**config.mk**
```make
export PLATFORM = ihp-sg13g2
export DESIGN_NAME = pc_hazard_ctrl
export DESIGN_NICKNAME = d
export VERILOG_FILES = /design/src/rtl/pc_hazard_ctrl.sv
export SDC_FILE = /design/constraint.sdc
export NUM_CORES = 1
export LEC_CHECK = 0
export ABC_CLOCK_PERIOD_IN_PS = 2200
export BUFFER_PORTS_ARGS = -buffer_cell sg13g2_buf_2
export CAP_MARGIN = 20
export CORE_ASPECT_RATIO = 1.4
export CORE_MARGIN = 25
export CORE_UTILIZATION = 38
export DETAILED_ROUTE_END_ITERATION = 8
export GPL_TIMING_DRIVEN = 0
export PLACE_DENSITY = 0.65
export SKIP_LAST_GASP = 1
export SLEW_MARGIN = 40
export SYNTH_ARGS = -nofsm -noshare
export SYNTH_HDL_FRONTEND = slang
export SYNTH_SLANG_ARGS = --single-unit
```
**constraint.sdc**
```tcl
create_clock -name clk -period 2.2 [get_ports clk]
set_input_delay 0.44 -clock clk [delete_from_list [all_inputs] [get_ports clk]]
set_output_delay 0.44 -clock clk [all_outputs]
set_load 0.01 [all_outputs]
```
**src/rtl/pc_hazard_ctrl.sv**
```systemverilog
// pc_hazard_ctrl: fetch-stage control and ID/EX bubble generation from decode and hazard info.
// Detects load-use and branch-operand hazards, sequences 2-cycle stalls, and redirects fetch.
module pc_hazard_ctrl #(
    parameter int REG_W = 5,
    parameter int CNT_W = 16
) (
    input  logic             clk,
    input  logic             reset,
    input  logic             ext_stall,
    input  logic             id_valid,
    input  logic [REG_W-1:0] id_rs,
    input  logic [REG_W-1:0] id_rt,
    input  logic             id_use_rs,
    input  logic             id_use_rt,
    input  logic             id_is_branch,
    input  logic             id_is_jump,
    input  logic             id_is_jr,
    input  logic             id_br_taken,
    input  logic             ex_regwr,
    input  logic             ex_load,
    input  logic [REG_W-1:0] ex_rd,
    input  logic             mem_load,
    input  logic [REG_W-1:0] mem_rd,
    output logic             PCWr,
    output logic             IRWrite,
    output logic [1:0]       PCSrc,
    output logic             KILL,
    output logic             idex_bubble,
    output logic [CNT_W-1:0] stall_cnt,
    output logic [CNT_W-1:0] flush_cnt
);
    typedef enum logic [1:0] {RUN = 2'd0, HOLD = 2'd1} state_t;

    state_t state, state_nxt;
    logic   ctl, m_ex, m_mem, h1, h2, stall, flush, run;

    // R0 is hardwired zero, so it never carries a dependence.
    function automatic logic hit(input logic vld, input logic use_r,
                                 input logic [REG_W-1:0] src, input logic [REG_W-1:0] dst);
        return vld & use_r & (src != '0) & (src == dst);
    endfunction

    always_comb begin
        ctl         = id_is_branch | id_is_jr;
        m_ex        = hit(id_valid, id_use_rs, id_rs, ex_rd) | hit(id_valid, id_use_rt, id_rt, ex_rd);
        m_mem       = hit(id_valid, id_use_rs, id_rs, mem_rd) | hit(id_valid, id_use_rt, id_rt, mem_rd);
        h2          = ctl & m_ex & ex_load;
        h1          = (~ctl & m_ex & ex_load) | (ctl & m_ex & ex_regwr & ~ex_load) | (ctl & m_mem & mem_load);
        stall       = ~reset & ~ext_stall & ((state == HOLD) | ((state == RUN) & (h1 | h2)));
        flush       = ~reset & ~ext_stall & (state == RUN) & ~h1 & ~h2 &
                      ((id_is_branch & id_br_taken) | id_is_jump | id_is_jr);
        run         = ~reset & ~ext_stall & ~stall;
        PCWr        = run;
        IRWrite     = run;
        KILL        = flush;
        PCSrc       = flush ? (id_is_jr ? 2'd2 : 2'd1) : 2'd0;
        idex_bubble = stall;
        // Illegal encodings fall back to RUN even while frozen.
        state_nxt   = (state != RUN && state != HOLD) ? RUN :
                      ext_stall                       ? state :
                      (state == RUN && h2)            ? HOLD : RUN;
    end

    always_ff @(posedge clk or posedge reset) begin
        if (reset) begin
            state     <= RUN;
            stall_cnt <= '0;
            flush_cnt <= '0;
        end else begin
            state <= state_nxt;
            if (stall && !(&stall_cnt)) stall_cnt <= stall_cnt + CNT_W'(1);
            if (flush && !(&flush_cnt)) flush_cnt <= flush_cnt + CNT_W'(1);
        end
    end
endmodule

```
* After elaboration in Yosys (flattened, before gate mapping)
Cells that the tools add are included.
** Cells by class
- $add $sub $neg :: 2
- Eq/ne operators :: 7
- Multiplexer cells :: 5
- Bitwise logic cells :: 41
- Reduce and logical (&&, ||, !) cells :: 12
** Operators with widths (number)
- $add A16 B1 Y16 const B :: 2
- $reduce_and A16 Y1 :: 2
- $and A1 B1 Y1 :: 25
- $eq A5 B5 Y1 :: 4
- $reduce_bool A5 Y1 :: 2
- $or A1 B1 Y1 :: 9
- $mux W2 :: 4
- $not A1 Y1 :: 7
- $logic_and A1 B1 Y1 :: 4
- $ne A2 B1 Y1 const B :: 2
- $eq A2 B1 Y1 const B :: 1
- $logic_not A1 Y1 :: 2
- $logic_not A2 Y1 :: 1
- $reduce_bool A2 Y1 :: 1
- $mux W1 :: 1
** Storage, ports and cells
- Register bits :: 34
- Input port bits :: 33
- Word-level logic and storage cells :: 70
- Output and inout bits :: 38

* Depth between registers and ports, before layout
Gate-level depths: netlist (run 1).
- Depth in word-level cells :: 15
- Mapped depth :: 9
- Mapped depth without buffers :: 7

* Least setup slack after synthesis (run 1)
Ideal clock, no wire load.
- Path kind :: input to output
- Start :: input port id_rt[2]
- End :: output port PCSrc[1]
- Slack :: 0.488 ns
- Path buffers :: 0
- Stages :: 7
- Arrival :: 1.272 ns
- Data required time :: 1.760 ns
- Cell sequence :: nor4_1 -> a221oi_1 -> a22oi_1 -> o21ai_1 -> or2_1 -> inv_1 -> and2_1
** On the way
- Cells in the longest elaborated chain, start to end :: 14
- Elaborated cells on any way between the ends :: 24
- Those cells by class :: eq/ne: 2; mux: 1; bitwise: 20; reduce/logical: 1
** RTL lines
- start: declaration :: RTL line 12 : input logic [REG_W-1:0] id_rt,
- $reduce_bool A5 Y1 :: RTL line 40 : return vld & use_r & (src != '0) & (src == dst);
- $and A1 B1 Y1 (2 in series) :: RTL line 40
- $or A1 B1 Y1 :: RTL line 45 : m_ex = hit(id_valid, id_use_rs, id_rs, ex_rd) | hit(id_valid, id_use_rt, id_rt, ex_rd);
- $and A1 B1 Y1 :: RTL line 47, 48
- $and A1 B1 Y1 (2 in series) :: RTL line 48 : h1 = (~ctl & m_ex & ex_load) | (ctl & m_ex & ex_regwr & ~ex_load) | (ctl & m_mem & mem_load);
- $or A1 B1 Y1 (2 in series) :: RTL line 48
- $not A1 Y1 :: RTL line 50 : flush = ~reset & ~ext_stall & (state == RUN) & ~h1 & ~h2 &
- $and A1 B1 Y1 :: RTL line 50
- $and A1 B1 Y1 * (2 in series) :: RTL line 50
- $mux W2 * :: RTL line 56 : PCSrc = flush ? (id_is_jr ? 2'd2 : 2'd1) : 2'd0;
- end: declaration :: RTL line 26 : output logic [1:0] PCSrc,
Mark *: on every way between the ends. The rest lies on a longest branch, timed or not.

* Worst setup path after layout (run 1)
- Start :: input port id_rs[2]
- End :: output port PCSrc[1]
** On the way
- Cells in the longest elaborated chain, start to end :: 14
- Elaborated cells on any way between the ends :: 24
- Those cells by class :: eq/ne: 2; mux: 1; bitwise: 20; reduce/logical: 1
** RTL lines
- start: declaration :: RTL line 11 : input logic [REG_W-1:0] id_rs,
- $reduce_bool A5 Y1 :: RTL line 40
- $and A1 B1 Y1 (2 in series) :: RTL line 40
- $or A1 B1 Y1 :: RTL line 45
- $and A1 B1 Y1 :: RTL line 47, 48
- $and A1 B1 Y1 (2 in series) :: RTL line 48
- $or A1 B1 Y1 (2 in series) :: RTL line 48
- $not A1 Y1 :: RTL line 50
- $and A1 B1 Y1 :: RTL line 50
- $and A1 B1 Y1 * (2 in series) :: RTL line 50
- $mux W2 * :: RTL line 56
Marked as above.

==> results.ini, run 1 <==
[routing]
drt-initial-drc-count=42
via_per_inst=5.29
vias=1533
drt-pass1-iter-count=4
wire_per_inst_um=25.7
route.detailed.drc=0
wirelength_um=7450
antenna_left=0

[clock_tree]
cts.path.max_buffers=2
cts_tree=done
path_clk_slew_ns=0.04
h-tree-depth=3
ctsHoldBuffers=0
clock_latency_ns=0.22
numCtsBuffers=9
clock-root-buffer=buf_4
cts_setup_buffers=0
cts.sinks=33
cts_resized=0

[timing]
drv_slew=0
finalSetupViolations=0
fin_crit_ns=1.98
skew_ns=0.00372
fmax_ghz=0.504
fanout_violations=0
worstMarginPinSlew_ns=0.268
rsz0062_at_grt=false
fin_setup_tns_ns=0
hold_viol_final=0
finalCritPeriodShare_pct=90.1
max_slew_margin_pct=89.3

[min_path]
hp-start=flush_cnt[3]$_DFFE_PP0P_
worstHoldPathCells=1
hold_path.class=flop to flop
min_to=flush_cnt[3]$_DFFE_PP0P_

[synthesis]
seq_area_frac_synth_pct=47.8
yosys.area.top_type=dfrbpq_1
netlist_top_cells_area=dfrbpq_1 (48%), xor2_1 (10%), xnor2_1 (9.0%)
synth_nets=229
ys_warn_count=1
ys_ff_latch=33
synthCells=196
ys_types=27
yosys-top-cells-count=dfrbpq_1 (33), xor2_1 (24), xnor2_1 (21)
netlist_area_um2=3380
yosys.area.top_type_share_pct=47.8
synth_flop_cell=dfrbpq_1
synth.most_common_cell=dfrbpq_1
synth_area_per_cell_um2=17.3

[global_routing]
grt_use_metal4_pct=0
grt_pass1_vias=1678
grt_max_degree=9
busiest_layer=Metal2
grt_pass1_wl_um=11200
use_metal3_pct=7.59
overflow=0
use_metal2_pct=12.7
grtUsageTotal_pct=4.91
grt_antenna_before_repair=0

[worst_setup_path]
critPathLaunchType=input port
crit_type=input port to output pin
crit_buf_inv=3
startpoint=id_rs[2]
cpPeakStageDelay_ns=0.22
rr_worst_depth=11
required_ns=1.76
critical_path.cell_chain=buf_2 > nor4_1 > a221oi_1 > a22oi_1 > o21ai_1 > or2_1 > inv_1 > and2_1 > buf_2
r2r-start=flush_cnt[0]$_DFFE_PP0P_
arrival_ns=1.54
slowest_stage=nor4_1
cpMostUsedCell=buf_2
cp_max_fo=4
r2r_end=flush_cnt[10]$_DFFE_PP0P_
critPathTopFamily=simple AND/OR/NAND/NOR gates
rrSetupSlack_ns=0.41
cp-end-kind=output pin

[placed_design]
gp_congestion=0.568
dpl_cell_area_um2=4080
port_buffers=70
hpwl_um=6210

[power_and_ir_drop]
power.density_nw_per_um2=336
ir_drop_v=0.00171
leakage_nw=298

[die]
dieArea_um2=21000
die_w_um=130
core_area_um2=8680
die-height_um=162
num_rows=29
initial_core_util_pct=39.0
ios=71
tap_cells=0

[status]
status=complete, no violations

[finish]
layout.nets=318
diodes=0
drive_above_1_share_pct=30.0
fin_util_pct=48.9
area_delta_synth_final_pct=25.5
design_area_um2=4250
fill_cells=520

[flow_run]
cap_violations=0

==> logic make-up (layout without fill, tap and decap cells) <==
group,after synthesis,count (layout),synth area share [%]
xor+xnor,45,45,19.3
simple gates,82,82,22.9
mux,3,3,1.61
compound gates,15,15,4.88
buf+inv,18,112,3.49
flops,33,33,47.8
==> routing by layer <==
layer / vias up / wire length, um
Metal5: - / 0
Metal2: 654 / 4170
Metal1: 874 / -
Metal4: 0 / 26
Metal3: 5 / 3250
==> metrics by stage <==
step / hold WS, ns / setup slack, ns / cells / power [mW]
floorplan: 0.272 / 0.488 / 196 / 1.03
global placement: 0.275 / 0.196 / 266 / 1.13
detailed placement: 0.283 / 0.0611 / 274 / 1.14
CTS: 0.293 / 0.208 / 290 / 1.44
global route: 0.300 / 0.0930 / 290 / 1.49
finish: 0.288 / 0.217 / 290 / 1.43
==> worst max path at each step <==
stage | slack, ns | to | cells past startpoint
final | 0.22 | PCSrc[1] | 9
after global routing | 0.09 | stall_cnt[8]$_DFFE_PP0P_ | 10
after CTS | 0.21 | PCSrc[1] | 9
after detailed placement | 0.06 | flush_cnt[9]$_DFFE_PP0P_ | 10
after global placement | 0.20 | stall_cnt[10]$_DFFE_PP0P_ | 9
after floorplan | 0.49 | PCSrc[1] | 7
==> sequential cells by signal, indices dropped and copies added, names as in the netlist <==
signal and flops:
state 1, flush_cnt 16, stall_cnt 16
==> placed cells by master, fill, tap and decap left out <==
master	instances
xnor2_1	21
nand4_1	8
a21o_1	3
nor2b_1	1
or2_1	6
and3_2	1
buf_1	10
and3_1	3
and4_1	2
nand2_1	17
a21oi_1	5
buf_4	10
nor3_2	4
nor2_1	12
nand3_1	10
buf_2	72
o21ai_1	3
and2_1	3
a221oi_1	3
nor3_1	4
nor4_1	9
xor2_1	24
nand2b_1	2
dfrbpq_1	33
a22oi_1	1
inv_1	20
mux2_1	3
==> final cells by class <==
type / instances / area (um^2) / share of cell area, %
buffer: 5 / 47.2 / 1.11
timing repair buffer: 78 / 693 / 16.3
clock buffer: 9 / 131 / 3.08
clock inverter: 7 / 38.1 / 0.897
multi-input combinational: 145 / 1650 / 38.8
sequential: 33 / 1620 / 38.1
inverter: 13 / 70.8 / 1.67
==> report_power, final <==
group / internal, mW / switching [mW]
sequential: 0.890 / 0.0437
clock: 0.159 / 0.146
combinational: 0.0963 / 0.0914
Power figures use the tool's default switching activity.
==> inputs of run 2 (changes only) <==
Settings changed: ABC_AREA set to 1, ABC_CLOCK_PERIOD_IN_PS 2200 to 1900, CORE_UTILIZATION 38 to 30, PLACE_DENSITY 0.65 to 0.53.
Clock period 2.2 ns to 1.9 ns, I/O delays scaled along.
==> results.ini, run 2 <==
[worst_setup_path]
required_ns=1.52  ; was 1.76 ns
cp_max_fo=8  ; was 4
slowest_stage=nand4_1  ; was nor4_1
startpoint=id_rs[4]  ; was id_rs[2]
r2r-start=stall_cnt[0]$_DFFE_PP0P_  ; was flush_cnt[0]$_DFFE_PP0P_
arrival_ns=1.51  ; was 1.54 ns
crit_type=input port to output pin  ; unchanged
critical_path.cell_chain=buf_2 > nor3_2 > a21oi_2 > nand3_1 > nand2_2 > nand2_1 > nand2_1 > nand2_2 > nand4_1 > buf_2 > inv_4 > buf_8 > buf_4 > buf_8  ; was buf_2 > nor4_1 > a221oi_1 > a22oi_1 > o21ai_1 > or2_1 > inv_1 > and2_1 > buf_2
crit_buf_inv=6  ; was 3
cp-end-kind=output pin  ; unchanged
critPathLaunchType=input port  ; unchanged
cpPeakStageDelay_ns=0.13  ; was 0.22 ns
critPathTopFamily=simple AND/OR/NAND/NOR gates  ; unchanged

[global_routing]
grt_max_degree=9  ; unchanged
grt_pass1_wl_um=13900  ; was 11200 um
overflow=0  ; unchanged
grt_antenna_before_repair=0  ; unchanged
grt_pass1_vias=2073  ; was 1678
grtUsageTotal_pct=4.70  ; was 4.91%

[timing]
finalSetupViolations=0  ; unchanged
drv_slew=0  ; unchanged
max_slew_margin_pct=90.1  ; was 89.3%
hold_viol_final=0  ; unchanged
fin_ws_ns=0.00889  ; was 0.217 ns
skew_ns=0.00595  ; was 0.00372 ns
worstMarginPinSlew_ns=0.248  ; was 0.268 ns
rsz0062_at_grt=true  ; was false
fmax_ghz=0.529
timing.hold.ws_ns=0.300  ; was 0.288 ns
fanout_violations=0  ; unchanged
finalCritPeriodShare_pct=99.5
fin_crit_ns=1.89

[synthesis]
synth_nets=294  ; was 229
netlist_area_um2=3860  ; was 3380 um^2
netlist_top_cells_area=dfrbpq_1 (42%), xor2_1 (9.0%), nand2_1 (8.8%)  ; was dfrbpq_1 (48%), xor2_1 (10%), xnor2_1 (9.0%)
yosys.area.top_type_share_pct=41.9  ; was 47.8%
synth_area_per_cell_um2=14.8  ; was 17.3 um^2
synth.most_common_cell=nand2_1  ; was dfrbpq_1
ys_warn_count=1  ; unchanged
ys_types=24  ; was 27
synth_flop_cell=dfrbpq_1  ; unchanged
synthCells=261  ; was 196
seq_area_frac_synth_pct=41.9  ; was 47.8%
yosys-top-cells-count=nand2_1 (47), dfrbpq_1 (33), nand2_2 (26)  ; was dfrbpq_1 (33), xor2_1 (24), xnor2_1 (21)
yosys.area.top_type=dfrbpq_1  ; unchanged
ys_ff_latch=33  ; unchanged

[die]
die_w_um=146  ; was 130 um
num_rows=35  ; was 29
die-height_um=184  ; was 162 um
ios=71  ; unchanged
dieArea_um2=26900  ; was 21000 um^2
initial_core_util_pct=30.7  ; was 39.0%
core_area_um2=12600  ; was 8680 um^2
tap_cells=0  ; unchanged

[placed_design]
dp.cells=342  ; was 274
dp_slack_ns=-0.417  ; was 0.0611 ns
gp_congestion=0.572  ; was 0.568
hpwl_um=7180  ; was 6210 um
port_buffers=70  ; unchanged

[routing]
drt-pass1-iter-count=4  ; unchanged
vias=1986  ; was 1533
route.detailed.drc=0  ; unchanged
wire_per_inst_um=23.8  ; was 25.7 um
wirelength_um=9260  ; was 7450 um
via_per_inst=5.11  ; was 5.29
antenna_left=0  ; unchanged
drt-initial-drc-count=80  ; was 42

[finish]
most-common-layout-cells=buf_2 (73), nand2_1 (43), buf_1 (37)  ; was buf_2 (72), dfrbpq_1 (33), xor2_1 (24)
fin_util_pct=40.5  ; was 48.9%
drive_above_1_share_pct=36.2  ; was 30.0%
area_delta_synth_final_pct=32.0  ; was 25.5%
final_cell_count_no_fill=389  ; was 290
reg_top3=flush_cnt x16, stall_cnt x16, state x1  ; unchanged
fill_cells=841  ; was 520
layout.nets=417  ; was 318
diodes=0  ; unchanged
layout_commonest_cell=buf_2  ; unchanged

[clock_tree]
cts.sinks=33  ; unchanged
clock_latency_ns=0.23  ; was 0.22 ns
h-tree-depth=3  ; unchanged
cts.path.max_buffers=2  ; unchanged
path_clk_slew_ns=0.04  ; about the same
cts_tree=done  ; unchanged
numCtsBuffers=9  ; unchanged
clock-root-buffer=buf_4  ; unchanged

[power_and_ir_drop]
power.density_nw_per_um2=338  ; was 336 nW/um^2
leakage_nw=486  ; was 298 nW
ir_drop_v=0.00312  ; was 0.00171 V

[min_path]
hp-start=flush_cnt[3]$_DFFE_PP0P_  ; unchanged
hold_path.class=flop to flop  ; unchanged

[flow_run]
cap_violations=0  ; unchanged

[status]
status=complete, no violations  ; unchanged

[run 2: worst paths after layout]
| check | cells after the start | slack (ns) | end |
|---|---|---|---|
| max in group asynchronous | 4 | 0.93 | flush_cnt[7]$_DFFE_PP0P_ |
| hold reg to reg | 2 | 0.30 | flush_cnt[3]$_DFFE_PP0P_ |
| setup reg to reg | 16 | 0.15 | stall_cnt[10]$_DFFE_PP0P_ |
| min in group asynchronous | 3 | 0.53 | stall_cnt[6]$_DFFE_PP0P_ |
| setup / recovery | 14 | 0.009 | KILL |
| hold / removal | 2 | 0.30 | flush_cnt[3]$_DFFE_PP0P_ |
[run 2: repair_timing]
action | in CTS | in global routing
endpoints found under the setup margin | 20 | 25
hold buffers | 0 | 0
pin swaps | 5 | 15
resized for setup | 10 | 19
setup buffers | 14 | 19
endpoints found under the hold margin | 0 | 0
[run 2: area by class of cell]
type	instances	area, um^2	share of cell area (%)
repair buffers	112	987	19.4
clock buffers	9	131	2.56
multi-input cells	202	2100	41.3
inverters	19	109	2.14
clock inverters	7	38.1	0.747
flip-flops and latches	33	1630	31.9
plain buffers	7	102	1.99
[run 2: cell families after synthesis]
family	after synthesis	share of synthesized area [%]
simple gates	137	31.6
xor+xnor	45	16.9
flops	33	41.9
buf+inv	26	4.93
compound gates	20	4.70
[run 2: stage by stage]
step	total power, mW	area [um^2]	TNS [ns]
finish	1.72	5100	0
global route	1.80	5100	-0.188
CTS	1.70	4890	-0.0156
detailed placement	1.33	4580	-4.65
global placement	1.32	4500	-1.53
floorplan	1.21	3860	0
[run 2: power breakdown]
group	internal (mW)	total (mW)	switching (mW)
combinational	0.143	0.290	0.147
clock	0.185	0.373	0.188
sequential	1.02	1.06	0.0348
[run 2: routing by layer]
metal	track usage, %	wire length, um	up-vias
Metal2	11.9	4890	855
Metal5	0	0	-
Metal1	-	-	1108
Metal3	7.46	4170	23
Metal4	0	194	0
[run 2: tightest hold or removal path: stages (launching register included)]
cell,delay [ns]
dfrbpq_2,0.20
nand2_2,0.04
nand2_2,0.03
==> inputs of run 3 (changes only) <==
Settings changed: RECOVER_POWER set to 100, SKIP_LAST_GASP 1 to unset.
==> results.ini, run 3 (synthesized netlist as in run 2, its figures left out) <==
[status]
status=complete, no violations  ; unchanged

[finish]
final_cell_count_no_fill=389  ; unchanged
reg_top3=flush_cnt x16, stall_cnt x16, state x1  ; unchanged
fill_cells=861  ; was 841
area_delta_synth_final_pct=30.6  ; was 32.0%
diodes=0  ; unchanged
layout_commonest_cell=buf_1  ; was buf_2
fin_util_pct=40.1  ; was 40.5%
layout.nets=417  ; unchanged
most-common-layout-cells=buf_1 (66), buf_2 (44), nand2_1 (43)  ; was buf_2 (73), nand2_1 (43), buf_1 (37)
drive_above_1_share_pct=28.3  ; was 36.2%

[clock_tree]
ctsHoldBuffers=0  ; unchanged
numCtsBuffers=9  ; unchanged
h-tree-depth=3  ; unchanged
clock_latency_ns=0.23  ; about the same
path_clk_slew_ns=0.04  ; about the same
clock-root-buffer=buf_4  ; unchanged
cts.sinks=33  ; unchanged
cts.path.max_buffers=2  ; unchanged
cts_tree=done  ; unchanged

[routing]
via_per_inst=5.14  ; was 5.11
wirelength_um=9250  ; was 9260 um
drt-metal2-wl_um=4980  ; was 4890 um
drt-pass1-iter-count=4  ; unchanged
wire_per_inst_um=23.8  ; about the same
wl_metal4_um=84  ; was 194 um
drt-initial-drc-count=64  ; was 80
vias=1999  ; was 1986
route.detailed.drc=0  ; unchanged
wl_metal3_um=4180  ; was 4170 um
antenna_left=0  ; unchanged

[placed_design]
dp.cells=342  ; unchanged
hpwl_um=7180  ; unchanged
gp_congestion=0.572  ; unchanged
dp_slack_ns=-0.417  ; unchanged
port_buffers=70  ; unchanged

[worst_setup_path]
critPathLaunchType=input port  ; unchanged
worstSetupEndpoint=KILL  ; unchanged
r2r-start=stall_cnt[0]$_DFFE_PP0P_  ; unchanged
rrSetupSlack_ns=0.11  ; was 0.15 ns
r2r_end=stall_cnt[10]$_DFFE_PP0P_  ; unchanged
arrival_ns=1.51  ; about the same
cp-end-kind=output pin  ; unchanged
cp_max_fo=8  ; unchanged
startpoint=id_rs[4]  ; unchanged
crit_type=input port to output pin  ; unchanged
rr_worst_depth=16  ; unchanged
required_ns=1.52  ; about the same

[flow_run]
cap_violations=0  ; unchanged

[power_and_ir_drop]
power_frac_comb_pct=16.6  ; was 16.8%
p_sw_mw=0.369  ; was 0.370 mW
power.share.clock_pct=21.8  ; was 21.7%
leakage_nw=484  ; was 486 nW
sequentialPowerShare_pct=61.6  ; was 61.5%
ir_drop_v=0.00314  ; was 0.00312 V
internal-power_mw=1.34  ; was 1.35 mW
power.density_nw_per_um2=339  ; was 338 nW/um^2
power_mw=1.71  ; was 1.72 mW
switching_share_pct=21.6  ; was 21.5%

[global_routing]
grt_max_degree=9  ; unchanged
overflow=0  ; unchanged
grt_pass1_vias=2073  ; unchanged
grt_antenna_before_repair=0  ; unchanged
grtUsageTotal_pct=4.70  ; unchanged
grt_pass1_wl_um=13900  ; unchanged

[timing]
fmax_ghz=0.530  ; was 0.529 GHz
worstMarginPinSlew_ns=0.247  ; was 0.248 ns
drv_slew=0  ; unchanged
fanout_violations=0  ; unchanged
fin_ws_ns=0.0121  ; was 0.00889 ns
fin_setup_tns_ns=0  ; unchanged
max_slew_margin_pct=90.1  ; about the same
finalSetupViolations=0  ; unchanged
hold_viol_final=0  ; unchanged
fin_crit_ns=1.89  ; about the same
skew_ns=0.00592  ; was 0.00595 ns
rsz0062_at_grt=true  ; unchanged
finalCritPeriodShare_pct=99.4  ; was 99.5%

[die]
dieArea_um2=26900  ; unchanged
initial_core_util_pct=30.7  ; unchanged
tap_cells=0  ; unchanged
die-height_um=184  ; unchanged
die_w_um=146  ; unchanged
num_rows=35  ; unchanged
ios=71  ; unchanged
core_area_um2=12600  ; unchanged

[min_path]
hp-start=stall_cnt[11]$_DFFE_PP0P_  ; was flush_cnt[3]$_DFFE_PP0P_
hold_path.class=flop to flop  ; unchanged

run 3: changes by cell type in the layout (fill, tap and decap cells not counted):
cell      change
buf_1        +29
buf_2        -29
nor2_2        +1
nor2_1        -1
dfrbpq_2      -3
dfrbpq_1      +3
run 3: worst min path at each step:
stage | end | slack [ns] | cells after the start
6_report | stall_cnt[11]$_DFFE_PP0P_ | 0.30 | 2
5_1_grt | state[0]$_DFFE_PP0N_ | 0.33 | 3
4_1_cts | stall_cnt[2]$_DFFE_PP0P_ | 0.31 | 2
3_5_place_dp | flush_cnt[8]$_DFFE_PP0P_ | 0.30 | 2
3_3_place_gp | flush_cnt[8]$_DFFE_PP0P_ | 0.29 | 2
2_1_floorplan | state[0]$_DFFE_PP0N_ | 0.28 | 2
run 3: power groups by stage:
| stage | Combinational, mW | Clock, mW | Sequential (mW) |
|---|---|---|---|
| 2_1_floorplan | 0.128 | 0 | 1.08 |
| 3_3_place_gp | 0.245 | 0 | 1.07 |
| 3_5_place_dp | 0.253 | 0 | 1.07 |
| 4_1_cts | 0.260 | 0.382 | 1.06 |
| 5_1_grt | 0.318 | 0.411 | 1.06 |
| 6_report | 0.283 | 0.373 | 1.05 |
run 3: layout make-up:
| class | count | area, um^2 | area share, % |
|---|---|---|---|
| inverters | 19 | 109 | 2.16 |
| plain buffers | 7 | 102 | 2.01 |
| flip-flops and latches | 33 | 1620 | 32.2 |
| clock buffers | 9 | 131 | 2.59 |
| repair buffers | 112 | 934 | 18.5 |
| multi-input cells | 202 | 2110 | 41.8 |
| clock inverters | 7 | 38.1 | 0.755 |
run 3: stage by stage:
step	hold WS [ns]	instance area (um^2)
final	0.302	5040
after global routing	0.330	5040
after CTS	0.310	4890
after detailed placement	0.296	4580
after global placement	0.289	4500
after floorplan	0.275	3860
run 3: worst max-delay path: stages:
cell and delay (ns):
buf_2 0.08, nor3_2 0.12, a21oi_2 0.09, nand3_1 0.06, nand2_2 0.08, nand2_1 0.04
nand2_1 0.06, nand2_2 0.04, nand4_1 0.13, buf_2 0.12, inv_4 0.04, buf_8 0.07
buf_4 0.11, buf_8 0.08
run 3: timing repair:
action	CTS	global route
endpoints found under the setup margin	20	25
resized for setup	10	21
pin swaps	5	16
setup buffers	14	19
run 3: metal layers:
metal / part of all wire (%) / track usage (%)
Metal2: 54 / 11.9
Metal3: 45 / 7.46
Metal4: 0.91 / 0
Metal5: 0 / 0
